[config.mk]
export PLATFORM = asap7
export DESIGN_NAME = ft601_rd_unpacker
export DESIGN_NICKNAME = d
export VERILOG_FILES = /design/src/rtl/ft601_rd_unpacker.sv
export SDC_FILE = /design/constraint.sdc
export NUM_CORES = 1
export LEC_CHECK = 0
export BUFFER_PORTS_ARGS = -buffer_cell BUFx2_ASAP7_75t_R
export CORE_UTILIZATION = 50
export CORNER = BC
export CTS_CLUSTER_DIAMETER = 15
export DETAILED_ROUTE_END_ITERATION = 10
export PLACE_DENSITY_LB_ADDON = 0.12
export SYNTH_ARGS = -nofsm -noshare
export SYNTH_HDL_FRONTEND = slang
export SYNTH_SLANG_ARGS = --single-unit
export TNS_END_PERCENT = 100
[constraint.sdc]
# times in ps, capacitances in fF
create_clock -name clk -period 235 [get_ports clk]
set_clock_uncertainty 10 [all_clocks]
set_input_delay 23.5 -clock clk [delete_from_list [all_inputs] [get_ports clk]]
set_output_delay 23.5 -clock clk [all_outputs]
set_load 2 [all_outputs]
[src/rtl/ft601_rd_unpacker.sv]
// ft601_rd_unpacker
// Unpacks 32-bit FT601 read-buffer words (with per-byte enables) into an
// 8-bit valid/ready byte stream. Enabled lanes go out lowest first. The last
// byte of a short word (not all enables set) can be flagged with m_last.
//
// Optional build macro FT601_RD_UNPACK_STATS_EN adds byte_count (wrapping)
// and drop_count (saturating) statistics ports.
//
// Parameters:
//   LAST_ON_SHORT : 1 = flag the final byte of a short word on m_last
//   DROP_ZERO_BE  : 1 = discard zero-enable words, 0 = emit lane 0 for them

module ft601_rd_unpacker #(
  parameter bit LAST_ON_SHORT = 1'b1,
  parameter bit DROP_ZERO_BE  = 1'b1
) (
  input  logic        clk,
  input  logic        resetn,
  input  logic [31:0] buf_data,
  input  logic [3:0]  buf_be,
  input  logic        buf_valid,
  output logic        buf_rd_en,
  output logic [7:0]  m_data,
  output logic        m_valid,
  input  logic        m_ready,
  output logic        m_last
`ifdef FT601_RD_UNPACK_STATS_EN
  ,
  output logic [31:0] byte_count,
  output logic [15:0] drop_count
`endif
);

  logic [31:0] hold_data;
  logic [3:0]  hold_mask;
  logic        short_flag;

  logic [3:0]  low_bit;
  logic        mask_one_hot;
  logic [1:0]  lane_sel;
  logic        accept;

  // Isolate the lowest pending lane; a one-hot mask means the byte on the
  // output is the final one of the held word.
  assign low_bit      = hold_mask & (~hold_mask + 4'd1);
  assign mask_one_hot = (hold_mask != 4'd0) &&
                        ((hold_mask & (hold_mask - 4'd1)) == 4'd0);

  // Lane index of the lowest pending enable.
  always_comb begin
    lane_sel = 2'd0;
    if (hold_mask[0])      lane_sel = 2'd0;
    else if (hold_mask[1]) lane_sel = 2'd1;
    else if (hold_mask[2]) lane_sel = 2'd2;
    else if (hold_mask[3]) lane_sel = 2'd3;
  end

  assign m_valid = (hold_mask != 4'd0);
  assign m_data  = hold_data[{lane_sel, 3'b000} +: 8];
  assign m_last  = LAST_ON_SHORT && short_flag && mask_one_hot;
  assign accept  = m_valid && m_ready;

  // Refill when empty, or in the same cycle the last held byte is taken,
  // so a steady stream of full words runs at one byte per clock.
  assign buf_rd_en = buf_valid &&
                     ((hold_mask == 4'd0) || (mask_one_hot && m_ready));

  // Holding register: load on pop, otherwise retire the accepted lane.
  always_ff @(posedge clk or negedge resetn) begin
    if (!resetn) begin
      hold_data  <= 32'd0;
      hold_mask  <= 4'd0;
      short_flag <= 1'b0;
    end else if (buf_rd_en) begin
      hold_data  <= buf_data;
      short_flag <= (buf_be != 4'hF);
      if (buf_be == 4'h0)
        hold_mask <= DROP_ZERO_BE ? 4'b0000 : 4'b0001;
      else
        hold_mask <= buf_be;
    end else if (accept) begin
      hold_mask <= hold_mask & ~low_bit;
    end
  end

`ifdef FT601_RD_UNPACK_STATS_EN
  // Statistics: bytes handed downstream and zero-enable words discarded.
  always_ff @(posedge clk or negedge resetn) begin
    if (!resetn) begin
      byte_count <= 32'd0;
      drop_count <= 16'd0;
    end else begin
      if (accept)
        byte_count <= byte_count + 32'd1;
      if (buf_rd_en && (buf_be == 4'h0) && DROP_ZERO_BE &&
          (drop_count != 16'hFFFF))
        drop_count <= drop_count + 16'd1;
    end
  end
`endif

endmodule

==> out/results.ini, run 1 <==
[status]
status=finished, violations left
violations=setup timing

[clocking]
cts_max_level=2
cts_tree=built
cts_buffer_depth=2
cts_buffers=5
cts_num_sinks=37
insertion_delay_ps=39
clk_pin_slew_ps=25
root_buffer=BUFx2

[sta]
tightest_slew_ps=125
fin_crit_ps=236
setup_slack_ps=-1.37
finalMaxSlewViolations=0
fin_crit_sh=1.01
hold_viol_final=0
slew_headroom=0.610
finalSetupViolCount=4
rsz0062_at_grt=true
hold_ws_ps=2.24
fmax_mhz=4230

[setup_path]
critical_path_class=reg -> out
slowest_delay_ps=53
crit_buf_inv=2
worstPathRequired_ps=202
path_delay_family=simple AND/OR/NAND/NOR gates
cp.arrival_ps=203
crit_path_max_fanout=11
worstReg2RegStart=hold_mask[2]
crit_chain=BUFx6f, AND2x6, AND3x1, OR4x1, OAI21x1, BUFx3
crit_slowest_cell=DFFASRHQNx1
crit_path_start_kind=flop
end_kind=output pin
startpoint=hold_mask[1]

[job]
maxCapViolCount=0

[yosys]
synth_most_common_cell=DFFASRHQNx1
syn_area_sq_um=31.0
yosys_register_bits=37
synth_cell_types=24
synth_commonest_cells=DFFASRHQNx1 (37), AOI21x1 (33), AO21x2 (29)
ys_seq_area_frac=0.452
synth_flop_cell=DFFASRHQNx1
ys_async_sr_fraction=1.00
synth_area_leaders=DFFASRHQNx1 (45%), AOI21x1 (12%), AO21x2 (9.5%), AND3x1 (5.6%), AO21x1 (4.2%)
synth_warnings=1
netlist.area_leader.share=0.452
synthCells=206
avgSynthCellArea_sq_um=0.151
synth_area_leader_cell=DFFASRHQNx1

[floorplanning]
die_y_um=9.88
io-pin-count=51
start_util=0.524
die_area_sq_um=97.5
num_rows=28
core_sq_um=59.2
fp.dieW_um=9.88

[final_layout]
finalNonFillerCells=434
fin_nets=418
drive_gt1_frac=0.553
flow.area_growth_from_synthesis_pct=45.9
utilization=0.765
diodes=0

[grt]
grt_max_degree=38
grt_first_pass_wirelength_um=1180
overflow=0
grtUsageTotal=0.0936
grt_pass1_vias=2593

[place]
io_buffers=50
place_inst=336
gp_congestion=0.545
post-place-ws_ps=17.7
dp_hpwl_um=456

[route]
drtIter0Drc=57
drt-pass1-iter-count=4
wl_um=747
vias=2791
drcViolationCount=0
final_antenna_net_count=0
wl_per_cell_um=1.72
routed_via_density=6.43

[power]
vdd_ir_drop_max_mv=9.69
powerDensity_nw_per_um2=42700
p_leak_nw=22.5

[min_path]
min_path_type=in -> async

-- stage by stage --
stage | power (mW) | TNS [ps] | area, sq um
after floorplan | 1.44 | 0 | 32.6
after global placement | 1.57 | 0 | 36.6
after detailed placement | 1.58 | 0 | 36.6
after CTS | 1.84 | -6.15 | 43.9
after global routing | 2.00 | -52.6 | 45.3
final | 1.93 | -4.82 | 45.3
-- sequential cells by signal, indices dropped and copies added, names as in the netlist --
register    count
hold_mask       4
hold_data      32
short_flag      1
-- worst paths after layout --
check | slack [ps] | end | cells after the start
worst max-delay path | -1 | m_data[5] | 6
worst min-delay path | 2 | hold_data[5] | 2
worst max register to register | 26 | hold_mask[0] | 7
worst min register to register | 30 | short_flag | 1
max in group asynchronous | 184 | hold_mask[3] | 2
min in group clk | 8 | hold_mask[1] | 4
-- worst register-to-register path, stage by stage (launching register included) --
cell and delay (ps):
DFFASRHQNx1 45, BUFx6f 17, BUFx3 14, AND3x1 17
AO21x2 17, BUFx3 32, AO32x1 33, BUFx2 13
-- final cells by class --
type	count	area, sq um
clock buffers	7	0.612
inverters	6	0.350
tie cells	37	1.62
repair buffers	145	11.6
well taps	56	1.63
repair inverters	1	0.0875
fillers	300	13.9
flip-flops and latches	37	14.0
multi-input cells	145	15.4
-- power by group --
part | switching, mW | leakage, nW | internal (mW) | total [mW]
sequential | 0.0945 | 4.25 | 0.400 | 0.494
clock | 0.0765 | 0.413 | 0.0533 | 0.130
combinational | 0.628 | 17.8 | 0.681 | 1.31
total | 0.799 | 22.5 | 1.13 | 1.93
-- cell usage in the layout (no fill, tap or decap) --
| cell type | instances |
|---|---|
| BUFx2 | 120 |
| DFFASRHQNx1 | 37 |
| TIEHIx1 | 37 |
| AOI21x1 | 33 |
| AO21x2 | 30 |
| BUFx3 | 21 |
| AND3x1 | 20 |
| AO21x1 | 14 |
| OA21x2 | 13 |
| BUFx6f | 9 |
| OR4x1 | 8 |
| OAI21x1 | 8 |
| NAND2x2 | 4 |
| INVx1 | 4 |
| NAND2x1 | 3 |
| AND2x4 | 2 |
| AND4x1 | 2 |
| AO32x1 | 2 |
| AND2x6 | 1 |
| MAJx2 | 1 |
| INVx6 | 1 |
| INVx2 | 1 |
| NOR2x2 | 1 |
| XNOR2x2 | 1 |
| OA211x2 | 1 |
| NOR2x1 | 1 |
| BUFx8 | 1 |
| INVx4 | 1 |
| BUFx4f | 1 |
-- layer usage --
layer,track usage,vias up,share of wire,wire [um]
M7,0,-,0,0
M6,0,0,0,0
M5,0.0383,0,0.056,42
M4,0.0265,45,0.098,73
M3,0.194,203,0.51,379
M2,0.197,1497,0.34,251
M1,-,1046,-,-
-- timing repair --
| action | 4_1_cts | 5_1_grt |
|---|---|---|
| pin swaps | 9 | 6 |
| cloned | 2 | 3 |
| hold buffers | 71 | 2 |
| endpoints found under the setup margin | 10 | 10 |
| resized for setup | 19 | 9 |
| endpoints found under the hold margin | 73 | 2 |
| setup buffers | 6 | 7 |
-- kinds of logic after synthesis --
logic type                 Yosys count  synth area share
buffers and inverters               25            0.0719
and+or+nand+nor                     41             0.122
AOI/OAI and AO/OA                  100             0.343
adders and majority gates            1           0.00423
DFF                                 37             0.452
xor gates and xnor gates             1           0.00517
other                                1           0.00141
Power figures use the tool's default switching activity.
==> run 2, diff against run 1 <==
ABC_AREA = 1   (was default)
MAX_ROUTING_LAYER = M5   (was default)
REMOVE_ABC_BUFFERS = 1   (was default)
==> run 2 against run 1 <==
Against the previous run:
- the flow still finishes with violations (setup timing)
- critical path depth is 2 higher
- fmax is 0.90% lower
- global-route usage is 1.9 points higher
- area after synthesis is 15% higher
- sequential power is 5.3% higher
- worst setup slack worse by 2.2 ps
- register-to-register slack worse by 11 ps
- non-clock buffer count is 3 higher
- final cell count is 20% higher
- clock power hardly changed
- via count is 2.8% higher
- largest power group unchanged
==> out/results.ini, run 2 <==
[status]
status=finished, violations left  ; unchanged
violations=setup timing  ; unchanged

[floorplanning]
io-pin-count=51  ; unchanged
die_y_um=10.5  ; was 9.88 um
die_area_sq_um=109  ; was 97.5 sq um
fp.dieW_um=10.5  ; was 9.88 um
start_util=0.508  ; was 0.524
core_sq_um=70.5  ; was 59.2 sq um
num_rows=31  ; was 28

[clocking]
cts_buffers=5  ; unchanged
root_buffer=BUFx2  ; unchanged
insertion_delay_ps=37  ; was 39 ps
cts_num_sinks=37  ; unchanged
cts_buffer_depth=2  ; unchanged
clk_pin_slew_ps=24  ; was 25 ps
cts_max_level=2  ; unchanged
cts_tree=built  ; unchanged

[power]
p_leak_nw=24.2  ; was 22.5 nW
p_seq_frac=0.267  ; was 0.256
powerDensity_nw_per_um2=38700  ; was 42,700 nW/um^2
p_sw_uw=947  ; was 799 uW
vdd_ir_drop_max_mv=10.4  ; was 9.69 mV
p_clk_frac=0.068  ; was 0.067
switching_share=0.486  ; was 0.414
power_mw=1.95  ; was 1.93 mW
p_comb_frac=0.665  ; was 0.677
p_int_mw=1.00  ; was 1.13 mW

[final_layout]
seq_area_sq_um=14.0  ; unchanged
diodes=0  ; unchanged
drive_gt1_frac=0.348  ; was 0.553
final_common_cell=BUFx2  ; unchanged
top_regs=hold_data (32), hold_mask (4), short_flag (1)  ; unchanged
multiInputGateArea_sq_um=18.5  ; was 15.4 sq um
largest_register=hold_data  ; unchanged
final_cell_mix=BUFx2 (128), NOR2x1 (83), INVx1 (49), AOI21x1 (49)  ; was BUFx2 (120), DFFASRHQNx1 (37), TIEHIx1 (37), AOI21x1 (33), AO21x2 (30)
fin_nets=501  ; was 418
finalNonFillerCells=522  ; was 434
fillers=413  ; was 300
utilization=0.714  ; was 0.765
flow.area_growth_from_synthesis_pct=40.6  ; was 45.9%
largest_reg_flops=32  ; unchanged
fin_area_sq_um=50.3  ; was 45.3 sq um

[yosys]
synth_comb_area_leader=simple AND/OR/NAND/NOR gates  ; was compound AO/OA/AOI/OAI gates
synthAdderAreaFrac=0  ; was 0.00423
netlist.area_leader.share=0.392  ; was 0.452
ys_seq_area_frac=0.392  ; was 0.452
synth_area_leaders=DFFASRHQNx1 (39%), NOR2x1 (21%), AOI21x1 (16%), OAI21x1 (7.8%), INVx1 (6.0%)  ; was DFFASRHQNx1 (45%), AOI21x1 (12%), AO21x2 (9.5%), AND3x1 (5.6%), AO21x1 (4.2%)
synth_cell_types=18  ; was 24
ys_async_sr_fraction=1.00  ; unchanged
yosys_register_bits=37  ; unchanged
synth_commonest_cells=NOR2x1 (85), AOI21x1 (49), INVx1 (49)  ; was DFFASRHQNx1 (37), AOI21x1 (33), AO21x2 (29)
synth-compound-area-share=0.243  ; was 0.343
syn_area_sq_um=35.8  ; was 31.0 sq um
synth_area_leader_cell=DFFASRHQNx1  ; unchanged
synth_most_common_cell=NOR2x1  ; was DFFASRHQNx1
synth_flop_cell=DFFASRHQNx1  ; unchanged
avgSynthCellArea_sq_um=0.126  ; was 0.151 sq um
synthCells=284  ; was 206
synth_warnings=1  ; unchanged
synth-xor-area-share=0  ; was 0.00517
synth-simple-area-share=0.272  ; was 0.122

[sta]
fin_crit_ps=239  ; was 236 ps
fmax_mhz=4190  ; was 4230 MHz
finalSetupViolCount=8  ; was 4
fin_setup_tns_ps=-21.4  ; was -4.82 ps
fin_crit_sh=1.02  ; was 1.01
hold_ws_ps=1.18  ; was 2.24 ps
tightest_slew_ps=127  ; was 125 ps
slew_headroom=0.604  ; was 0.610
setup_slack_ps=-3.53  ; was -1.37 ps
hold_viol_final=0  ; unchanged
finalMaxSlewViolations=0  ; unchanged
rsz0062_at_grt=true  ; unchanged

[grt]
grt_first_pass_wirelength_um=1240  ; was 1180 um
overflow=0  ; unchanged
grtUsageTotal=0.112  ; was 0.0936
grt_max_degree=38  ; unchanged
grt_pass1_vias=2837  ; was 2,593

[route]
routed_via_density=5.50  ; was 6.43
wl_per_cell_um=1.39  ; was 1.72 um
drtIter0Drc=35  ; was 57
final_antenna_net_count=0  ; unchanged
wl_um=728  ; was 747 um
drt-pass1-iter-count=4  ; unchanged
vias=2869  ; was 2,791
drcViolationCount=0  ; unchanged

[place]
io_buffers=50  ; unchanged
gp_congestion=0.571  ; was 0.545
dp_hpwl_um=448  ; was 456 um
place_inst=429  ; was 336
post-place-ws_ps=23.8  ; was 17.7 ps
dpl_cell_area_sq_um=42.9  ; was 36.6 sq um

[setup_path]
critical_path_class=reg -> out  ; unchanged
end_kind=output pin  ; unchanged
crit_path_max_fanout=8  ; was 11
crit_path_start_kind=flop  ; unchanged
cp.arrival_ps=205  ; was 203 ps
worstPathRequired_ps=202  ; about the same

[min_path]
min_path_type=in -> async  ; unchanged

[job]
maxCapViolCount=0  ; unchanged

run 2: kinds of logic after synthesis:
group | count (synthesis)
buf+inv | 64
compound gates | 75
other cells | 1
flops | 37
simple gates | 107
run 2: power groups by stage:
stage                     Sequential (mW)  Clock, mW  Combinational, mW
after global placement              0.529          0               1.16
after CTS                           0.521      0.133               1.29
final                               0.520      0.132               1.30
after floorplan                     0.540          0              0.936
after detailed placement            0.530          0               1.17
after global routing                0.527      0.138               1.36
run 2: layout make-up:
type	instances	area share
timing repair buffer	148	0.229
tie	37	0.0322
sequential	37	0.279
tap	62	0.0359
inverter	50	0.0440
multi-input combinational	182	0.368
clock buffer	6	0.0119
run 2: routing by layer:
layer	part of all wire	wire [um]	global-route usage	vias to the layer above
M1	-	-	-	1183
M2	0.37	267	0.182	1528
M3	0.52	382	0.190	129
M4	0.076	55	0.0213	29
M5	0.030	22	0.0229	0
M6	0	0	-	0
M7	0	0	-	-
run 2: path summary, 6_finish.rpt:
| kind | startpoint | to | slack (ps) | cells past startpoint |
|---|---|---|---|---|
| max | hold_mask[3] | m_data[6] | -4 | 8 |
| min | resetn | hold_data[7] | 1 | 2 |
| max reg2reg | hold_mask[1] | hold_data[17] | 15 | 10 |
| min reg2reg | hold_data[9] | hold_data[9] | 41 | 3 |
| max in group asynchronous | resetn | hold_data[29] | 182 | 2 |
| min in group clk | m_ready | hold_mask[1] | 6 | 5 |
run 2: critical path, stage by stage (launching register included):
cell and delay (ps):
DFFASRHQNx1 50, INVx1 12, AO21x1 22, NAND2x1 17
BUFx6f 21, NOR2x1 10, OAI21x1 10, NAND2x1 7
BUFx2 15
run 2: what timing repair did:
action	CTS	global route
hold endpoints to repair	67	0
gates cloned	2	0
setup buffers	8	4
pin swaps	2	3
endpoints found under the setup margin	9	10
gates resized for setup	12	2
hold buffers	74	0
==> run 3, diff against run 2 <==
ABC_AREA = default   (was 1)
==> run 3 against run 2 <==
Against the previous run:
- the flow finishes with violations (hold timing)
- register-to-register slack about the same
- clock power about the same
- critical endpoint is now m_data[0]
- core utilization increased by 5.6 points
- sequential share of layout area increased by 2.9 points
- routed wire length increased by 4.0%
- non-clock buffer count unchanged
- sequential power decreased by 5.2%
- largest power group unchanged
- first-iteration DRC count increased to 2.8 times the previous value
- flip-flop and latch count unchanged
- largest cell class unchanged
- combinational power about the same
- die area decreased by 11%
- critical path type unchanged
==> out/results.ini, run 3 (same netlist as run 1, synthesis figures left out) <==
[status]
status=finished, violations left  ; unchanged
violations=hold timing  ; was setup timing

[job]
maxCapViolCount=0  ; unchanged

[clocking]
clk_pin_slew_ps=22  ; was 24 ps
cts_num_sinks=37  ; unchanged
cts_max_level=2  ; unchanged
insertion_delay_ps=38  ; was 37 ps
cts_tree=built  ; unchanged
cts_buffer_depth=2  ; unchanged
root_buffer=BUFx2  ; unchanged
cts_buffers=5  ; unchanged

[floorplanning]
start_util=0.524  ; was 0.508
die_y_um=9.88  ; was 10.5 um
io-pin-count=51  ; unchanged
num_rows=28  ; was 31
fp.dieW_um=9.88  ; was 10.5 um
die_area_sq_um=97.5  ; was 109 sq um
core_sq_um=59.2  ; was 70.5 sq um

[place]
dpl_cell_area_sq_um=36.3  ; was 42.9 sq um
post-place-ws_ps=17.1  ; was 23.8 ps
gp_congestion=0.550  ; was 0.571
dp_hpwl_um=433  ; was 448 um
io_buffers=50  ; unchanged

[sta]
finalMaxSlewViolations=0  ; unchanged
setup_slack_ps=1.76  ; was -3.53 ps
rsz0062_at_grt=true  ; unchanged
hold_ws_ps=-1.29  ; was 1.18 ps
fin_crit_sh=0.992  ; was 1.02
slew_headroom=0.574  ; was 0.604
tightest_slew_ps=136  ; was 127 ps
fin_crit_ps=233  ; was 239 ps
finalSetupViolCount=0  ; was 8
hold_viol_final=2  ; was 0
fmax_mhz=4290  ; was 4190 MHz

[final_layout]
top_regs=hold_data (32), hold_mask (4), short_flag (1)  ; unchanged
fin_area_sq_um=45.5  ; was 50.3 sq um
utilization=0.769  ; was 0.714
fillers=308  ; was 413
final_common_cell=BUFx2  ; unchanged
largest_reg_flops=32  ; unchanged
drive_gt1_frac=0.558  ; was 0.348
final_cell_mix=BUFx2 (118), DFFASRHQNx1 (37), TIEHIx1 (37), AOI21x1 (33), AO21x2 (30)  ; was BUFx2 (128), NOR2x1 (83), INVx1 (49), AOI21x1 (49)
diodes=0  ; unchanged
flow.area_growth_from_synthesis_pct=46.9  ; was 40.6%
largest_register=hold_data  ; unchanged
fin_nets=423  ; was 501

[setup_path]
r2r_setup_slack_ps=16  ; was 15 ps
critical_path_class=reg -> out  ; unchanged
cp.arrival_ps=200  ; was 205 ps
worstPathRequired_ps=202  ; about the same
end_kind=output pin  ; unchanged
crit_path_start_kind=flop  ; unchanged
crit_path_max_fanout=7  ; was 8

[route]
routed_via_density=6.34  ; was 5.50
wl_per_cell_um=1.73  ; was 1.39 um
drcViolationCount=0  ; unchanged
drt-pass1-iter-count=4  ; unchanged
drtIter0Drc=99  ; was 35
final_antenna_net_count=0  ; unchanged
vias=2778  ; was 2,869
wl_um=757  ; was 728 um

[min_path]
min_path_type=in -> async  ; unchanged

[grt]
grt_first_pass_wirelength_um=1210  ; was 1240 um
overflow=0  ; unchanged
grtUsageTotal=0.123  ; was 0.112
grt_pass1_vias=2714  ; was 2,837
grt_max_degree=38  ; unchanged

[power]
p_leak_nw=22.7  ; was 24.2 nW
powerDensity_nw_per_um2=42800  ; was 38,700 nW/um^2
vdd_ir_drop_max_mv=11.9  ; was 10.4 mV

[run 3: path summary, 6_finish.rpt]
| path | startpoint | endpoint | cells after the start |
|---|---|---|---|
| hold reg to reg | short_flag | short_flag | 1 |
| max in group asynchronous | resetn | hold_mask[0] | 2 |
| hold / removal | resetn | short_flag | 2 |
| setup / recovery | hold_mask[2] | m_data[0] | 6 |
| min in group clk | buf_be[2] | hold_mask[2] | 3 |
| setup reg to reg | hold_mask[2] | hold_mask[0] | 6 |
[run 3: power breakdown]
part           leakage, nW  total [mW]  switching [mW]  internal [mW]
Clock                0.446       0.132          0.0742         0.0575
Sequential            4.25       0.493          0.0930          0.400
Combinational         18.0        1.32           0.636          0.687
Total                 22.7        1.95           0.803           1.14
[run 3: what timing repair did]
item / CTS / global route
cloned: 2 / 6
endpoints found under the hold margin: 73 / 5
hold buffers: 67 / 5
setup endpoints to repair: 10 / 10
pin swaps: 2 / 4
setup buffers: 9 / 11
gates resized for setup: 12 / 19
[run 3: per-layer routing]
| layer | global-route usage | vias up | routed length, um |
|---|---|---|---|
| M5 | 0.0267 | 0 | 28 |
| M6 | - | 0 | 0 |
| M3 | 0.207 | 188 | 401 |
| M7 | - | - | 0 |
| M4 | 0.0256 | 33 | 79 |
| M1 | - | 1057 | - |
| M2 | 0.199 | 1500 | 249 |
[run 3: through the flow]
step	cells	setup TNS [ps]	hold slack, ps	total power, mW
floorplan	223	-2715	-3.40	1.35
global placement	332	0	28.2	1.56
detailed placement	332	0	28.4	1.56
CTS	416	0	0.000638	1.81
global route	438	-14.7	0.706	2.01
finish	438	0	-1.29	1.95
[run 3: critical path, cell delays in order (launching register included)]
cell         delay, ps
DFFASRHQNx1         48
BUFx6f              19
AND2x2              21
OA21x2              19
OR4x1               29
OAI21x1              7
BUFx2               17
[run 3: layout make-up]
type / instances / area [sq um] / area share
Multi-Input combinational cell: 147 / 15.5 / 0.341
Sequential cell: 37 / 14.0 / 0.308
Timing Repair Buffer: 148 / 11.7 / 0.256
Tap cell: 56 / 1.63 / 0.0359
Tie cell: 37 / 1.62 / 0.0355
Clock buffer: 6 / 0.598 / 0.0131
Inverter: 6 / 0.379 / 0.00832
Timing Repair inverter: 1 / 0.0875 / 0.00192
